<file path="config.mk">
export PLATFORM = asap7
export DESIGN_NAME = lsu_split
export DESIGN_NICKNAME = d
export VERILOG_FILES = /design/src/rtl/lsu_split_pkg.sv /design/src/rtl/lsu_split_lane_align.sv /design/src/rtl/lsu_split.sv
export SDC_FILE = /design/constraint.sdc
export NUM_CORES = 1
export LEC_CHECK = 0
export BUFFER_PORTS_ARGS = -buffer_cell BUFx2_ASAP7_75t_R
export CAP_MARGIN = 20
export CORE_MARGIN = 1
export CORE_UTILIZATION = 47
export CORNER = TC
export CTS_BUF_LIST = BUFx4_ASAP7_75t_R BUFx8_ASAP7_75t_R
export CTS_CLUSTER_DIAMETER = 5
export DETAILED_ROUTE_END_ITERATION = 12
export PLACE_DENSITY = 0.72
export SLEW_MARGIN = 20
export SYNTH_ARGS = -nofsm -noshare
export SYNTH_HDL_FRONTEND = slang
export SYNTH_SLANG_ARGS = --single-unit
</file>
<file path="constraint.sdc">
# times in ps, capacitances in fF
create_clock -name clk -period 730 [get_ports clk]
set_clock_uncertainty 15 [all_clocks]
set_input_delay 36.5 -clock clk [delete_from_list [all_inputs] [get_ports clk]]
set_output_delay 36.5 -clock clk [all_outputs]
set_load 0.5 [all_outputs]
</file>
<file path="src/rtl/lsu_split_pkg.sv">
// Shared load/store pipeline definitions: memory op encodings, LSU FSM states
// and the access-size helper used when a request is latched.
package lsu_split_pkg;

    typedef enum logic [2:0] {
        LD_NONE, LD_LB, LD_LBU, LD_LH, LD_LHU, LD_LW, LD_LWU, LD_LD
    } type_ld_ops_e;

    typedef enum logic [2:0] {
        ST_NONE, ST_SB, ST_SH, ST_SW, ST_SD
    } type_st_ops_e;

    typedef enum logic [1:0] {
        LSU_IDLE, LSU_BEAT0, LSU_BEAT1, LSU_RESP
    } lsu_state_e;

    // Access size in bytes; callers guarantee at most one op is non-NONE.
    function automatic logic [3:0] op_size(input type_ld_ops_e ld, input type_st_ops_e st);
        logic [3:0] sz;
        case (ld)
            LD_LB, LD_LBU: sz = 4'd1;
            LD_LH, LD_LHU: sz = 4'd2;
            LD_LW, LD_LWU: sz = 4'd4;
            LD_LD:         sz = 4'd8;
            default: begin
                case (st)
                    ST_SB:   sz = 4'd1;
                    ST_SH:   sz = 4'd2;
                    ST_SW:   sz = 4'd4;
                    ST_SD:   sz = 4'd8;
                    default: sz = 4'd0;
                endcase
            end
        endcase
        return sz;
    endfunction

endpackage

</file>
<file path="src/rtl/lsu_split_lane_align.sv">
// Byte-lane steering for the LSU: byte enables and store data for the current
// beat, and reassembly plus sign/zero extension of load data from both beats.
module lsu_lane_align
    import lsu_split_pkg::*;
#(
    parameter  int DATA_W = 32,
    localparam int NLANE  = DATA_W / 8,
    localparam int OFS_W  = $clog2(NLANE)
) (
    input  logic [OFS_W-1:0]  ofs_i,
    input  logic [3:0]        size_i,
    input  logic              beat1_i,
    input  logic [DATA_W-1:0] wdata_i,
    input  type_ld_ops_e      ld_op_i,
    input  logic [DATA_W-1:0] lo_i,
    input  logic [DATA_W-1:0] hi_i,
    output logic [NLANE-1:0]  be_o,
    output logic [DATA_W-1:0] wdata_o,
    output logic [DATA_W-1:0] rdata_o
);

    logic [2*NLANE-1:0]  mask_w;
    logic [2*DATA_W-1:0] wide_w;
    logic [DATA_W-1:0]   raw_w;

    // Keep the low nbits of v; fill above with the top kept bit when sgn is set.
    function automatic logic [DATA_W-1:0] extend(input logic [DATA_W-1:0] v,
                                                 input logic [6:0] nbits, input logic sgn);
        logic [DATA_W-1:0] m;
        logic              top;
        m   = (nbits >= 7'(DATA_W)) ? '1 : ((DATA_W'(1) << nbits) - DATA_W'(1));
        top = |(v & (m ^ (m >> 1)));
        return (v & m) | ((sgn && top) ? ~m : '0);
    endfunction

    // Work in a double-width window: low half is beat 0, high half is beat 1.
    always_comb begin
        mask_w  = ((2*NLANE)'(1) << size_i) - (2*NLANE)'(1);
        mask_w  = mask_w << ofs_i;
        wide_w  = {{DATA_W{1'b0}}, wdata_i} << {ofs_i, 3'b000};
        be_o    = beat1_i ? mask_w[2*NLANE-1:NLANE] : mask_w[NLANE-1:0];
        wdata_o = beat1_i ? wide_w[2*DATA_W-1:DATA_W] : wide_w[DATA_W-1:0];
        raw_w   = DATA_W'({hi_i, lo_i} >> {ofs_i, 3'b000});
        case (ld_op_i)
            LD_LB:   rdata_o = extend(raw_w, 7'd8,  1'b1);
            LD_LBU:  rdata_o = extend(raw_w, 7'd8,  1'b0);
            LD_LH:   rdata_o = extend(raw_w, 7'd16, 1'b1);
            LD_LHU:  rdata_o = extend(raw_w, 7'd16, 1'b0);
            LD_LW:   rdata_o = extend(raw_w, 7'd32, 1'b1);
            LD_LWU:  rdata_o = extend(raw_w, 7'd32, 1'b0);
            LD_LD:   rdata_o = raw_w;
            default: rdata_o = '0;
        endcase
    end

endmodule

</file>
<file path="src/rtl/lsu_split.sv">
// Load/store unit front end: accepts one EXE memory op, issues one or two
// lane-aligned data-bus beats (splitting misaligned accesses), and responds.
module lsu_split
    import lsu_split_pkg::*;
#(
    parameter  int DATA_W = 32,
    parameter  int ADDR_W = 32,
    localparam int NLANE  = DATA_W / 8,
    localparam int OFS_W  = $clog2(NLANE)
) (
    input  logic              clk,
    input  logic              rst,
    input  logic              req_valid_i,
    output logic              req_ready_o,
    input  type_ld_ops_e      ld_ops_i,
    input  type_st_ops_e      st_ops_i,
    input  logic [ADDR_W-1:0] addr_i,
    input  logic [DATA_W-1:0] wdata_i,
    input  logic [4:0]        rd_addr_i,
    input  logic              flush_i,
    output logic              dbus_req_o,
    output logic              dbus_we_o,
    output logic [ADDR_W-1:0] dbus_addr_o,
    output logic [NLANE-1:0]  dbus_be_o,
    output logic [DATA_W-1:0] dbus_wdata_o,
    input  logic              dbus_ack_i,
    input  logic [DATA_W-1:0] dbus_rdata_i,
    output logic              rsp_valid_o,
    output logic [DATA_W-1:0] rsp_rdata_o,
    output logic [4:0]        rsp_rd_addr_o,
    output logic              stall_o,
    output logic              err_o
);

    if (DATA_W != 32 && DATA_W != 64) begin : g_bad_width
        $error("lsu_split: DATA_W must be 32 or 64");
    end

    lsu_state_e        state_q, state_d;
    type_ld_ops_e      ld_q;
    type_st_ops_e      st_q;
    logic [ADDR_W-1:0] addr_q;
    logic [DATA_W-1:0] wdata_q, lo_q, hi_q;
    logic [4:0]        rd_q;
    logic [3:0]        size_q;
    logic              flushed_q, err_q;

    logic              ld_any, st_any, illegal, accept;
    logic              is_load, in_beat, split, flush_ld;
    logic [OFS_W-1:0]  ofs;
    logic [ADDR_W-1:0] base;
    logic [NLANE-1:0]  be_w;
    logic [DATA_W-1:0] wdata_w, rdata_w;

    assign ld_any  = (ld_ops_i != LD_NONE);
    assign st_any  = (st_ops_i != ST_NONE);
    assign illegal = (ld_any && st_any) ||
                     (DATA_W == 32 && (ld_ops_i == LD_LWU || ld_ops_i == LD_LD || st_ops_i == ST_SD));
    assign accept  = (state_q == LSU_IDLE) && req_valid_i && !flush_i && (ld_any ^ st_any) && !illegal;

    assign is_load  = (ld_q != LD_NONE);
    assign in_beat  = (state_q == LSU_BEAT0) || (state_q == LSU_BEAT1);
    assign ofs      = addr_q[OFS_W-1:0];
    assign split    = (5'(ofs) + 5'(size_q)) > 5'(NLANE);
    assign base     = addr_q & ~ADDR_W'(NLANE - 1);
    // A load flush seen in any beat cycle, including the ack cycle, kills it.
    assign flush_ld = is_load && (flushed_q || flush_i);

    lsu_lane_align #(.DATA_W(DATA_W)) u_align (
        .ofs_i   (ofs),
        .size_i  (size_q),
        .beat1_i (state_q == LSU_BEAT1),
        .wdata_i (wdata_q),
        .ld_op_i (ld_q),
        .lo_i    (lo_q),
        .hi_i    (hi_q),
        .be_o    (be_w),
        .wdata_o (wdata_w),
        .rdata_o (rdata_w)
    );

    always_comb begin
        state_d       = state_q;
        req_ready_o   = (state_q == LSU_IDLE);
        stall_o       = (state_q != LSU_IDLE) || accept;
        dbus_req_o    = 1'b0;
        dbus_we_o     = 1'b0;
        dbus_addr_o   = '0;
        dbus_be_o     = '0;
        dbus_wdata_o  = '0;
        rsp_valid_o   = 1'b0;
        rsp_rdata_o   = '0;
        rsp_rd_addr_o = '0;
        case (state_q)
            LSU_IDLE:  if (accept) state_d = LSU_BEAT0;
            LSU_BEAT0: if (dbus_ack_i) state_d = flush_ld ? LSU_IDLE : (split ? LSU_BEAT1 : LSU_RESP);
            LSU_BEAT1: if (dbus_ack_i) state_d = flush_ld ? LSU_IDLE : LSU_RESP;
            LSU_RESP:  state_d = LSU_IDLE;
            default:   state_d = LSU_IDLE;
        endcase
        // Bus outputs derive only from latched state, so they hold steady until ack.
        if (in_beat) begin
            dbus_req_o   = 1'b1;
            dbus_we_o    = !is_load;
            dbus_addr_o  = (state_q == LSU_BEAT1) ? base + ADDR_W'(NLANE) : base;
            dbus_be_o    = be_w;
            dbus_wdata_o = is_load ? '0 : wdata_w;
        end
        if (state_q == LSU_RESP) begin
            rsp_valid_o   = !(is_load && flush_i);
            rsp_rd_addr_o = rd_q;
            rsp_rdata_o   = is_load ? rdata_w : '0;
        end
    end

    assign err_o = err_q;

    always_ff @(posedge clk) begin
        if (rst) begin
            state_q   <= LSU_IDLE;
            ld_q      <= LD_NONE;
            st_q      <= ST_NONE;
            addr_q    <= '0;
            wdata_q   <= '0;
            lo_q      <= '0;
            hi_q      <= '0;
            rd_q      <= '0;
            size_q    <= '0;
            flushed_q <= 1'b0;
            err_q     <= 1'b0;
        end else begin
            state_q <= state_d;
            err_q   <= (state_q == LSU_IDLE) && req_valid_i && !flush_i && illegal;
            if (accept) begin
                ld_q      <= ld_ops_i;
                st_q      <= st_ops_i;
                addr_q    <= addr_i;
                wdata_q   <= wdata_i;
                rd_q      <= rd_addr_i;
                size_q    <= op_size(ld_ops_i, st_ops_i);
                flushed_q <= 1'b0;
            end else if (in_beat && flush_i) begin
                flushed_q <= 1'b1;
            end
            if (state_q == LSU_BEAT0 && dbus_ack_i) lo_q <= dbus_rdata_i;
            if (state_q == LSU_BEAT1 && dbus_ack_i) hi_q <= dbus_rdata_i;
        end
    end

endmodule

</file>
==> results.sh, run 1 <==
export IMPL_cts_root_buf="BUFx4"
export IMPL_core_area_um2=264
export IMPL_worst_pin_slew_ps=236
export IMPL_wire_per_inst_um=2.17
export IMPL_clkTransAtPathRegs_ps=17
export IMPL_leakagePower_nw=168
export IMPL_reg2reg_from="state_q[1]"
export IMPL_cts_sinks=136
export IMPL_synth_area_leaders="DFFHQNx1 (31%), OA211x2 (13%), AO22x1 (7.0%)"
export IMPL_vias_per_cell=7.36
export IMPL_grt_use_total_pct=12.3
export IMPL_synthesis_area_um2=126
export IMPL_yosysMostFrequentCell="OA211x2"
export IMPL_route_detailed_drc=0
export IMPL_finalHoldViolCount=0
export IMPL_first_iter_violations=412
export IMPL_finalCriticalPeriod_ps=596
export IMPL_die_area_um2=338
export IMPL_diodes=0
export IMPL_drive_above_1_share_pct=55.3
export IMPL_die_h_um=18.4
export IMPL_async_reset_ff_share_pct=0
export IMPL_htreeDepth=4
export IMPL_start_kind="flip-flop"
export IMPL_ys_flop_type="DFFHQNx1"
export IMPL_place_gp_congestion=0.569
export IMPL_start_util_pct=47.7
export IMPL_arrival_ps=545
export IMPL_r2r_end="wdata_q[14]"
export IMPL_grt_max_degree=76
export IMPL_finalInstanceArea_um2=163
export IMPL_dp_cells=1306
export IMPL_ys_top_cells_by_count="OA211x2 (137), DFFHQNx1 (136), INVx1 (133)"
export IMPL_finalNonFillerCells=1604
export IMPL_drv_cap=0
export IMPL_row_count=60
export IMPL_dpl_cell_area_um2=139
export IMPL_fmax_mhz=1680
export IMPL_synth_cells=1055
export IMPL_rrSetupSlack_ps=274
export IMPL_grt_first_pass_wirelength_mm=5.43
export IMPL_hp_start="addr_i[22]"
export IMPL_clk_latency_ps=79
export IMPL_floorplan_die_width_um=18.4
export IMPL_slew_headroom_pct=26.3
export IMPL_vias=11800
export IMPL_yosys_cell_types_count=41
export IMPL_postCtsSetupBuffers=0
export IMPL_p_per_area_nw_per_um2=3220
export IMPL_cts_tree="done"
export IMPL_synth_area_leader_cell="DFFHQNx1"
export IMPL_ant_nets=0
export IMPL_r2r_cells=6
export IMPL_irDropWorstVdd_mv=1.57
export IMPL_tns_ps=0
export IMPL_cts_made_buffers=17
export IMPL_total_power_uw=524
export IMPL_status="complete, no violations"
export IMPL_whs_ps=7.36
export IMPL_yosys_register_bits=136
export IMPL_routed_wl_mm=3.49
export IMPL_drtPass1Iterations=4
export IMPL_dpl_hpwl_mm=2.33
export IMPL_synth_top_area_share_pct=31.5
export IMPL_whs_path_depth=4
export IMPL_cts_resized=0
export IMPL_grt_overflow=0
export IMPL_worstHoldEndpoint="addr_q[22]"
export IMPL_setup_worst_path_end_class="output pin"
export IMPL_yosysWarnings=1
export IMPL_grt_pass1_vias=10800
export IMPL_rsz0062_at_grt="no"
export IMPL_fin_crit_sh_pct=81.7
export IMPL_pre_cts_ws_ps=228
export IMPL_syn_to_final_growth_pct=28.9
export IMPL_setup_ws_ps=134
export IMPL_io_pins=223
export IMPL_fin_util_pct=61.5
export IMPL_critPathMaxFanout=50
export IMPL_finalMaxSlewViolations=0
export IMPL_seq_area_frac_synth_pct=31.5
export IMPL_fin_nets=1584
export IMPL_criticalPathCategory="flip-flop to output pin"
export IMPL_port_buffers=220
export IMPL_setup_violations=0
export IMPL_avgSynthCellArea_um2=0.119
export IMPL_hold_class="input pin to flip-flop"
export IMPL_cp_data_required_time_ps=679
export IMPL_clk_path_buf_depth=2
## critical path, cell delays in order, from the launching register on
cell      delay [ps]
DFFHQNx3         122
INVx1            104
AND3x1           104
NAND2x1           45
OA222x2           47
NOR2x1            11
BUFx2             21
## where the power goes
| group | internal (mW) | switching [mW] |
|---|---|---|
| Clock | 0.0944 | 0.0907 |
| Combinational | 0.0511 | 0.0459 |
| Sequential | 0.234 | 0.00749 |
## area by class of cell
type / instances / area, um^2
sequential: 136 / 39.7
clock inverter: 11 / 0.904
tie: 2 / 0.0875
timing repair buffer: 494 / 36.1
multi-input combinational: 686 / 72.9
fill: 1410 / 102
clock buffer: 20 / 3.35
tap: 120 / 3.50
inverter: 135 / 5.98
## per-layer routing
| metal | GRT usage, % | up-vias | wire, um |
|---|---|---|---|
| M1 | - | 4593 | - |
| M4 | 4.20 | 133 | 435 |
| M6 | 0 | 0 | 0 |
| M7 | 0 | - | 0 |
| M3 | 23.8 | 859 | 1630 |
| M5 | 3.44 | 0 | 122 |
| M2 | 28.5 | 6216 | 1300 |
## cell families after synthesis
kind of cell	share of synthesized area (%)
DFF	31.5
AOI/OAI and AO/OA	37.1
and+or+nand+nor	18.9
adders and majority gates	0.312
buffers and inverters	10.7
other	0.0347
xor gates and xnor gates	1.57
## how the worst max path moves through the flow
stage / from / endpoint / cells after the start
floorplan: addr_q[13] / dbus_addr_o[29] / 7
global placement: addr_q[1] / dbus_wdata_o[23] / 6
detailed placement: addr_q[1] / dbus_wdata_o[23] / 6
CTS: addr_q[1] / dbus_wdata_o[23] / 6
global route: addr_q[1] / dbus_wdata_o[23] / 6
finish: addr_q[1] / dbus_wdata_o[22] / 6
## what timing repair did
action / CTS / global route
hold buffers: 267 / 0
setup endpoints to repair: 0 / 0
hold endpoints to repair: 134 / 0
## registers in the layout, indices dropped and copies added, names as in the netlist
register   cells
flushed_q      1
lo_q          32
err_o          1
size_q         4
wdata_q       32
ld_q           3
hi_q          24
addr_q        32
rd_q           5
state_q        2
## cells in the final DEF, fill, tap and decap left out, types with 2 or more instances in the layout
cell type	Yosys	routed
BUFx2	83	487
OA211x2	137	137
DFFHQNx1	136	134
INVx1	133	132
NAND2x1	89	89
AO21x1	77	77
OA21x2	76	76
AO22x1	67	67
AND3x1	39	39
AND2x2	34	34
OR3x1	34	34
NOR2x1	24	24
BUFx8	0	18
OR4x1	12	12
AO32x1	10	10
OAI21x1	10	10
INVx3	2	9
OA222x2	9	9
OAI22x1	8	8
OR5x1	8	8
OR2x2	7	7
XNOR2x2	7	7
BUFx3	10	7
AOI22x1	6	6
OA22x2	6	6
XNOR2x1	4	4
MAJx2	3	3
INVx5	0	3
NOR3x1	2	2
AND4x1	2	2
OR4x2	2	2
AND2x4	2	2
AND3x2	2	2
AND5x1	2	2
TIELOx1	1	2
BUFx4	0	2
(Power assumes the default switching activity.)
==> run 2: changes to the inputs <==
--- a/config.mk
+++ b/config.mk
@@ -13,7 +13,7 @@
 export CTS_BUF_LIST = BUFx4_ASAP7_75t_R BUFx8_ASAP7_75t_R
 export CTS_CLUSTER_DIAMETER = 5
 export DETAILED_ROUTE_END_ITERATION = 12
-export PLACE_DENSITY = 0.72
+export PLACE_DENSITY = 0.75
 export SLEW_MARGIN = 20
 export SYNTH_ARGS = -nofsm -noshare
 export SYNTH_HDL_FRONTEND = slang
==> constraint.sdc (replaced) <==
# times in ps, capacitances in fF
create_clock -name clk -period 535 [get_ports clk]
set_clock_uncertainty 15 [all_clocks]
set_input_delay 26.75 -clock clk [delete_from_list [all_inputs] [get_ports clk]]
set_output_delay 26.75 -clock clk [all_outputs]
set_load 0.5 [all_outputs]
==> run 2 against run 1 <==
- combinational power grew 51%
- first-iteration DRC count shrank 23%
- cell area grew 5.7%
- largest cell class unchanged
- highest routed layer unchanged
==> results.sh, run 2 (same netlist as run 1, synthesis figures left out) <==
export IMPL_io_pins=223
export IMPL_cts_sinks=136
export IMPL_start_util_pct=47.7
export IMPL_fmax_mhz=2010
export IMPL_fin_crit_sh_pct=93.1
export IMPL_wire_per_inst_um=2.16
export IMPL_cts_made_buffers=17
export IMPL_critPathMaxFanout=29
export IMPL_worst_pin_slew_ps=220
export IMPL_grt_max_degree=75
export IMPL_grt_first_pass_wirelength_mm=5.55
export IMPL_die_h_um=18.4
export IMPL_core_area_um2=264
export IMPL_r2r_end="hi_q[1]"
export IMPL_slew_headroom_pct=31.3
export IMPL_irDropWorstVdd_mv=1.78
export IMPL_die_area_um2=338
export IMPL_setup_worst_path_end_class="output pin"
export IMPL_vias=12500
export IMPL_criticalPathCategory="flip-flop to output pin"
export IMPL_seq_area_um2=39.7
export IMPL_setup_violations=0
export IMPL_reg_top3="addr_q (32), lo_q (32), wdata_q (32)"
export IMPL_worstHoldEndpoint="lo_q[5]"
export IMPL_finalInstanceArea_um2=172
export IMPL_grt_overflow=0
export IMPL_p_per_area_nw_per_um2=4280
export IMPL_r2r_cells=5
export IMPL_hp_start="dbus_rdata_i[5]"
export IMPL_multi_input_area_um2=72.9
export IMPL_status="complete, no violations"
export IMPL_vias_per_cell=7.30
export IMPL_htreeDepth=4
export IMPL_syn_to_final_growth_pct=36.3
export IMPL_fin_nets=1694
export IMPL_whs_path_depth=4
export IMPL_clk_latency_ps=80
export IMPL_dpl_hpwl_mm=2.40
export IMPL_rrSetupSlack_ps=117
export IMPL_cts_root_buf="BUFx4"
export IMPL_diodes=0
export IMPL_reg2reg_from="state_q[1]"
export IMPL_place_gp_congestion=0.577
export IMPL_tns_ps=0
export IMPL_finalCriticalPeriod_ps=498
export IMPL_start_kind="flip-flop"
export IMPL_finalMaxSlewViolations=0
export IMPL_port_buffers=220
export IMPL_floorplan_die_width_um=18.4
export IMPL_drive_above_1_share_pct=58.4
export IMPL_row_count=60
export IMPL_first_iter_violations=318
export IMPL_drv_cap=0
export IMPL_dpl_cell_area_um2=139
export IMPL_hold_class="input pin to flip-flop"
export IMPL_grt_use_total_pct=12.5
export IMPL_ant_nets=0
export IMPL_routed_wl_mm=3.70
export IMPL_n_fill_cell=1382
export IMPL_cts_tree="done"
export IMPL_leakagePower_nw=179
export IMPL_clk_path_buf_depth=2
export IMPL_cp_data_required_time_ps=493
export IMPL_route_detailed_drc=0
export IMPL_finalHoldViolCount=0
export IMPL_grt_pass1_vias=11000
export IMPL_rsz0062_at_grt="no"
export IMPL_drtPass1Iterations=4
export IMPL_clkTransAtPathRegs_ps=18
export IMPL_final_common_cell="BUFx2"
export IMPL_final_cell_mix="BUFx2 (592), OA211x2 (137), DFFHQNx1 (133), INVx1 (132), NAND2x1 (89)"
export IMPL_arrival_ps=457
run 2: cell type report:
| cell class | instances | share of cell area, % |
|---|---|---|
| sequential | 136 | 23.1 |
| multi-input combinational | 686 | 42.4 |
| tap | 120 | 2.04 |
| clock inverter | 15 | 1.32 |
| tie | 2 | 0.0509 |
| clock buffer | 17 | 1.69 |
| inverter | 135 | 3.48 |
| timing repair buffer | 604 | 25.9 |
run 2: worst max-delay path by stage:
stage,depth (start not counted),startpoint,end
global placement,8,state_q[1],dbus_addr_o[17]
finish,8,state_q[1],dbus_addr_o[17]
detailed placement,8,state_q[1],dbus_addr_o[17]
global route,8,state_q[1],dbus_addr_o[17]
CTS,8,state_q[1],dbus_addr_o[17]
floorplan,7,addr_q[13],dbus_addr_o[29]
run 2: what timing repair did:
item / in CTS / in global routing
resized for setup: 0 / 1
endpoints found under the setup margin: 0 / 3
hold buffers: 269 / 103
setup buffers: 0 / 0
hold endpoints to repair: 134 / 72
run 2: power by group:
part	internal, mW	total (mW)	switching (mW)
clock	0.119	0.260	0.140
combinational	0.0798	0.147	0.0671
sequential	0.318	0.328	0.00989
total	0.518	0.735	0.217
run 2: metrics by stage:
stage | util (%) | hold WS (ps) | instances | setup WS (ps) | power (mW)
final | 65.0 | 3.03 | 1715 | 36.7 | 0.735
after global routing | 65.0 | -0.150 | 1715 | 20.4 | 0.750
after CTS | 62.2 | -35.7 | 1612 | 25.3 | 0.719
after detailed placement | 52.8 | 32.8 | 1311 | 112 | 0.443
after global placement | 52.8 | 31.4 | 1311 | 122 | 0.443
after floorplan | - | 6.46 | 1056 | 221 | 0.419
run 2: per-layer routing:
| layer | track usage [%] | wire, um | vias up |
|---|---|---|---|
| M1 | - | - | 4816 |
| M2 | 29.1 | 1300 | 6580 |
| M3 | 24.7 | 1800 | 983 |
| M4 | 4.04 | 484 | 132 |
| M5 | 3.12 | 111 | 0 |
| M6 | 0 | 0 | 0 |
| M7 | 0 | 0 | - |
run 2: worst max-delay path, stage by stage (launching register included):
cell and delay, ps:
DFFHQNx2 83, INVx1 29, NAND2x1 42, AND2x2 38, INVx1 37, BUFx6f 41
OA211x2 50, AO21x2 26, BUFx2 18
==> run 3: changes to the inputs <==
--- a/config.mk
+++ b/config.mk
@@ -7,6 +7,7 @@
 export LEC_CHECK = 0
 export BUFFER_PORTS_ARGS = -buffer_cell BUFx2_ASAP7_75t_R
 export CAP_MARGIN = 20
+export CORE_ASPECT_RATIO = 0.7
 export CORE_MARGIN = 1
 export CORE_UTILIZATION = 47
 export CORNER = TC
==> run 3 against run 2 <==
- flip-flop and latch count did not move
- clock power barely moved
- register-to-register slack barely moved
- critical endpoint is now dbus_addr_o[22]
==> results.sh, run 3 (same netlist as run 1, synthesis figures left out) <==
export IMPL_fin_nets=1664
export IMPL_drive_above_1_share_pct=57.6
export IMPL_whs_path_depth=5
export IMPL_postCtsSetupBuffers=0
export IMPL_clk_latency_ps=79
export IMPL_fin_crit_sh_pct=93.2
export IMPL_clkTransAtPathRegs_ps=18
export IMPL_syn_to_final_growth_pct=33.4
export IMPL_die_h_um=15.7
export IMPL_cts_made_buffers=17
export IMPL_fmax_mhz=2010
export IMPL_ant_nets=0
export IMPL_die_area_um2=339
export IMPL_m3_usage_pct=22.0
export IMPL_core_area_um2=263
export IMPL_vias_per_cell=7.48
export IMPL_grt_max_degree=67
export IMPL_routed_wl_mm=3.64
export IMPL_tns_ps=0
export IMPL_rrSetupSlack_ps=116
export IMPL_final_cell_mix="BUFx2 (562), OA211x2 (137), DFFHQNx1 (133), INVx1 (132), NAND2x1 (89)"
export IMPL_diodes=0
export IMPL_r2r_end="wdata_q[25]"
export IMPL_seq_area_um2=39.7
export IMPL_finalMaxSlewViolations=0
export IMPL_m4_usage_pct=5.44
export IMPL_floorplan_die_width_um=21.6
export IMPL_arrival_ps=457
export IMPL_reg_top3="addr_q (32), lo_q (32), wdata_q (32)"
export IMPL_irDropWorstVdd_mv=1.72
export IMPL_drv_cap=0
export IMPL_use_m2_pct=30.9
export IMPL_r2r_cells=6
export IMPL_setup_ws_ps=36.4
export IMPL_multi_input_area_um2=72.9
export IMPL_critical_path_top_delay_family="buffers and inverters"
export IMPL_leakagePower_nw=177
export IMPL_hp_start="rd_addr_i[4]"
export IMPL_clk_path_buf_depth=2
export IMPL_total_power_uw=729
export IMPL_wire_per_inst_um=2.19
export IMPL_rsz0062_at_grt="no"
export IMPL_place_gp_congestion=0.599
export IMPL_final_common_cell="BUFx2"
export IMPL_start_kind="flip-flop"
export IMPL_vias=12500
export IMPL_critPathMaxStageDelay_ps=82
export IMPL_io_pins=223
export IMPL_pre_cts_ws_ps=113
export IMPL_port_buffers=220
export IMPL_critPathMaxFanout=29
export IMPL_finalHoldViolCount=0
export IMPL_critPathSlowestCell="DFFHQNx2"
export IMPL_hold_class="input pin to flip-flop"
export IMPL_grt_busiest_layer="M2"
export IMPL_worstHoldEndpoint="rd_q[4]"
export IMPL_slew_headroom_pct=26.5
export IMPL_cts_root_buf="BUFx4"
export IMPL_grt_first_pass_wirelength_mm=5.41
export IMPL_htreeDepth=4
export IMPL_finalNonFillerCells=1665
export IMPL_grt_pass1_vias=10700
export IMPL_p_per_area_nw_per_um2=4330
export IMPL_worst_pin_slew_ps=235
export IMPL_dpl_hpwl_mm=2.39
export IMPL_cts_tree="done"
export IMPL_reg2reg_from="state_q[0]"
export IMPL_setup_worst_path_end_class="output pin"
export IMPL_start_util_pct=47.9
export IMPL_setup_violations=0
export IMPL_n_fill_cell=1344
export IMPL_route_detailed_drc=0
export IMPL_status="complete, no violations"
export IMPL_crit_top_cell="INVx1"
export IMPL_whs_ps=3.45
export IMPL_grt_overflow=0
export IMPL_cts_sinks=136
export IMPL_dp_cells=1291
export IMPL_criticalPathCategory="flip-flop to output pin"
export IMPL_cp_data_required_time_ps=493
export IMPL_drtPass1Iterations=4
export IMPL_finalCriticalPeriod_ps=499
export IMPL_first_iter_violations=360
export IMPL_grt_use_total_pct=12.5
export IMPL_row_count=50
export IMPL_worstPathCellList="INVx1 > NAND2x1 > AND2x2 > INVx1 > BUFx6f > OA211x2 > AO21x1 > BUFx2"
export IMPL_worstPathBufferInverterCount=4
==> run 3: cell types whose count changed in the layout (fill, tap and decap cells not counted), sizes merged <==
cell / change
BUF: -26
CKINVDC: -4
==> run 3: worst reg2reg max path, delay by kind of cell (launching register included) <==
family | cells | stage delay, ps
compound gates | 2 | 125
simple gates | 2 | 108
flops | 1 | 84
buf+inv | 2 | 73
==> run 3: power by group <==
part	internal, mW	leakage [nW]	switching, mW	total [mW]
registers	0.319	30.1	0.0104	0.329
logic	0.0770	141	0.0655	0.143
clock network	0.132	5.65	0.125	0.257
==> run 3: layout make-up <==
cell class	count	share of cell area (%)
tie cells	2	0.0520
clock buffers	21	2.06
repair buffers	574	25.1
flip-flops and latches	136	23.6
well taps	100	1.73
clock inverters	11	0.529
inverters	135	3.56
multi-input cells	686	43.3
==> run 3: worst max-delay path by stage <==
stage / to / slack (ps) / cells past startpoint / from
after floorplan: dbus_addr_o[29] / 221 / 7 / addr_q[13]
after global placement: dbus_addr_o[17] / 120 / 8 / state_q[1]
after detailed placement: dbus_addr_o[17] / 113 / 8 / state_q[1]
after CTS: dbus_addr_o[17] / 24 / 8 / state_q[1]
after global routing: dbus_addr_o[22] / 19 / 8 / state_q[1]
final: dbus_addr_o[22] / 36 / 8 / state_q[1]
==> run 3: stage by stage <==
step                utilization (%)  area [um^2]
detailed placement             52.7          139
floorplan                         -          126
finish                         63.9          168
CTS                            61.8          163
global route                   63.9          168
global placement               52.7          139
==> run 3: timing repair <==
| action | 4_1_cts | 5_1_grt |
|---|---|---|
| gates resized for setup | 0 | 1 |
| endpoints found under the setup margin | 0 | 4 |
| endpoints found under the hold margin | 134 | 49 |
| hold buffers | 266 | 76 |
==> run 3: routing by layer <==
metal	wire length, um	share of wire, %	vias up
M1	-	-	4756
M2	1380	38	6472
M3	1610	44	1077
M4	536	15	156
M5	118	3.2	0
M6	0	0	0
M7	0	0	-
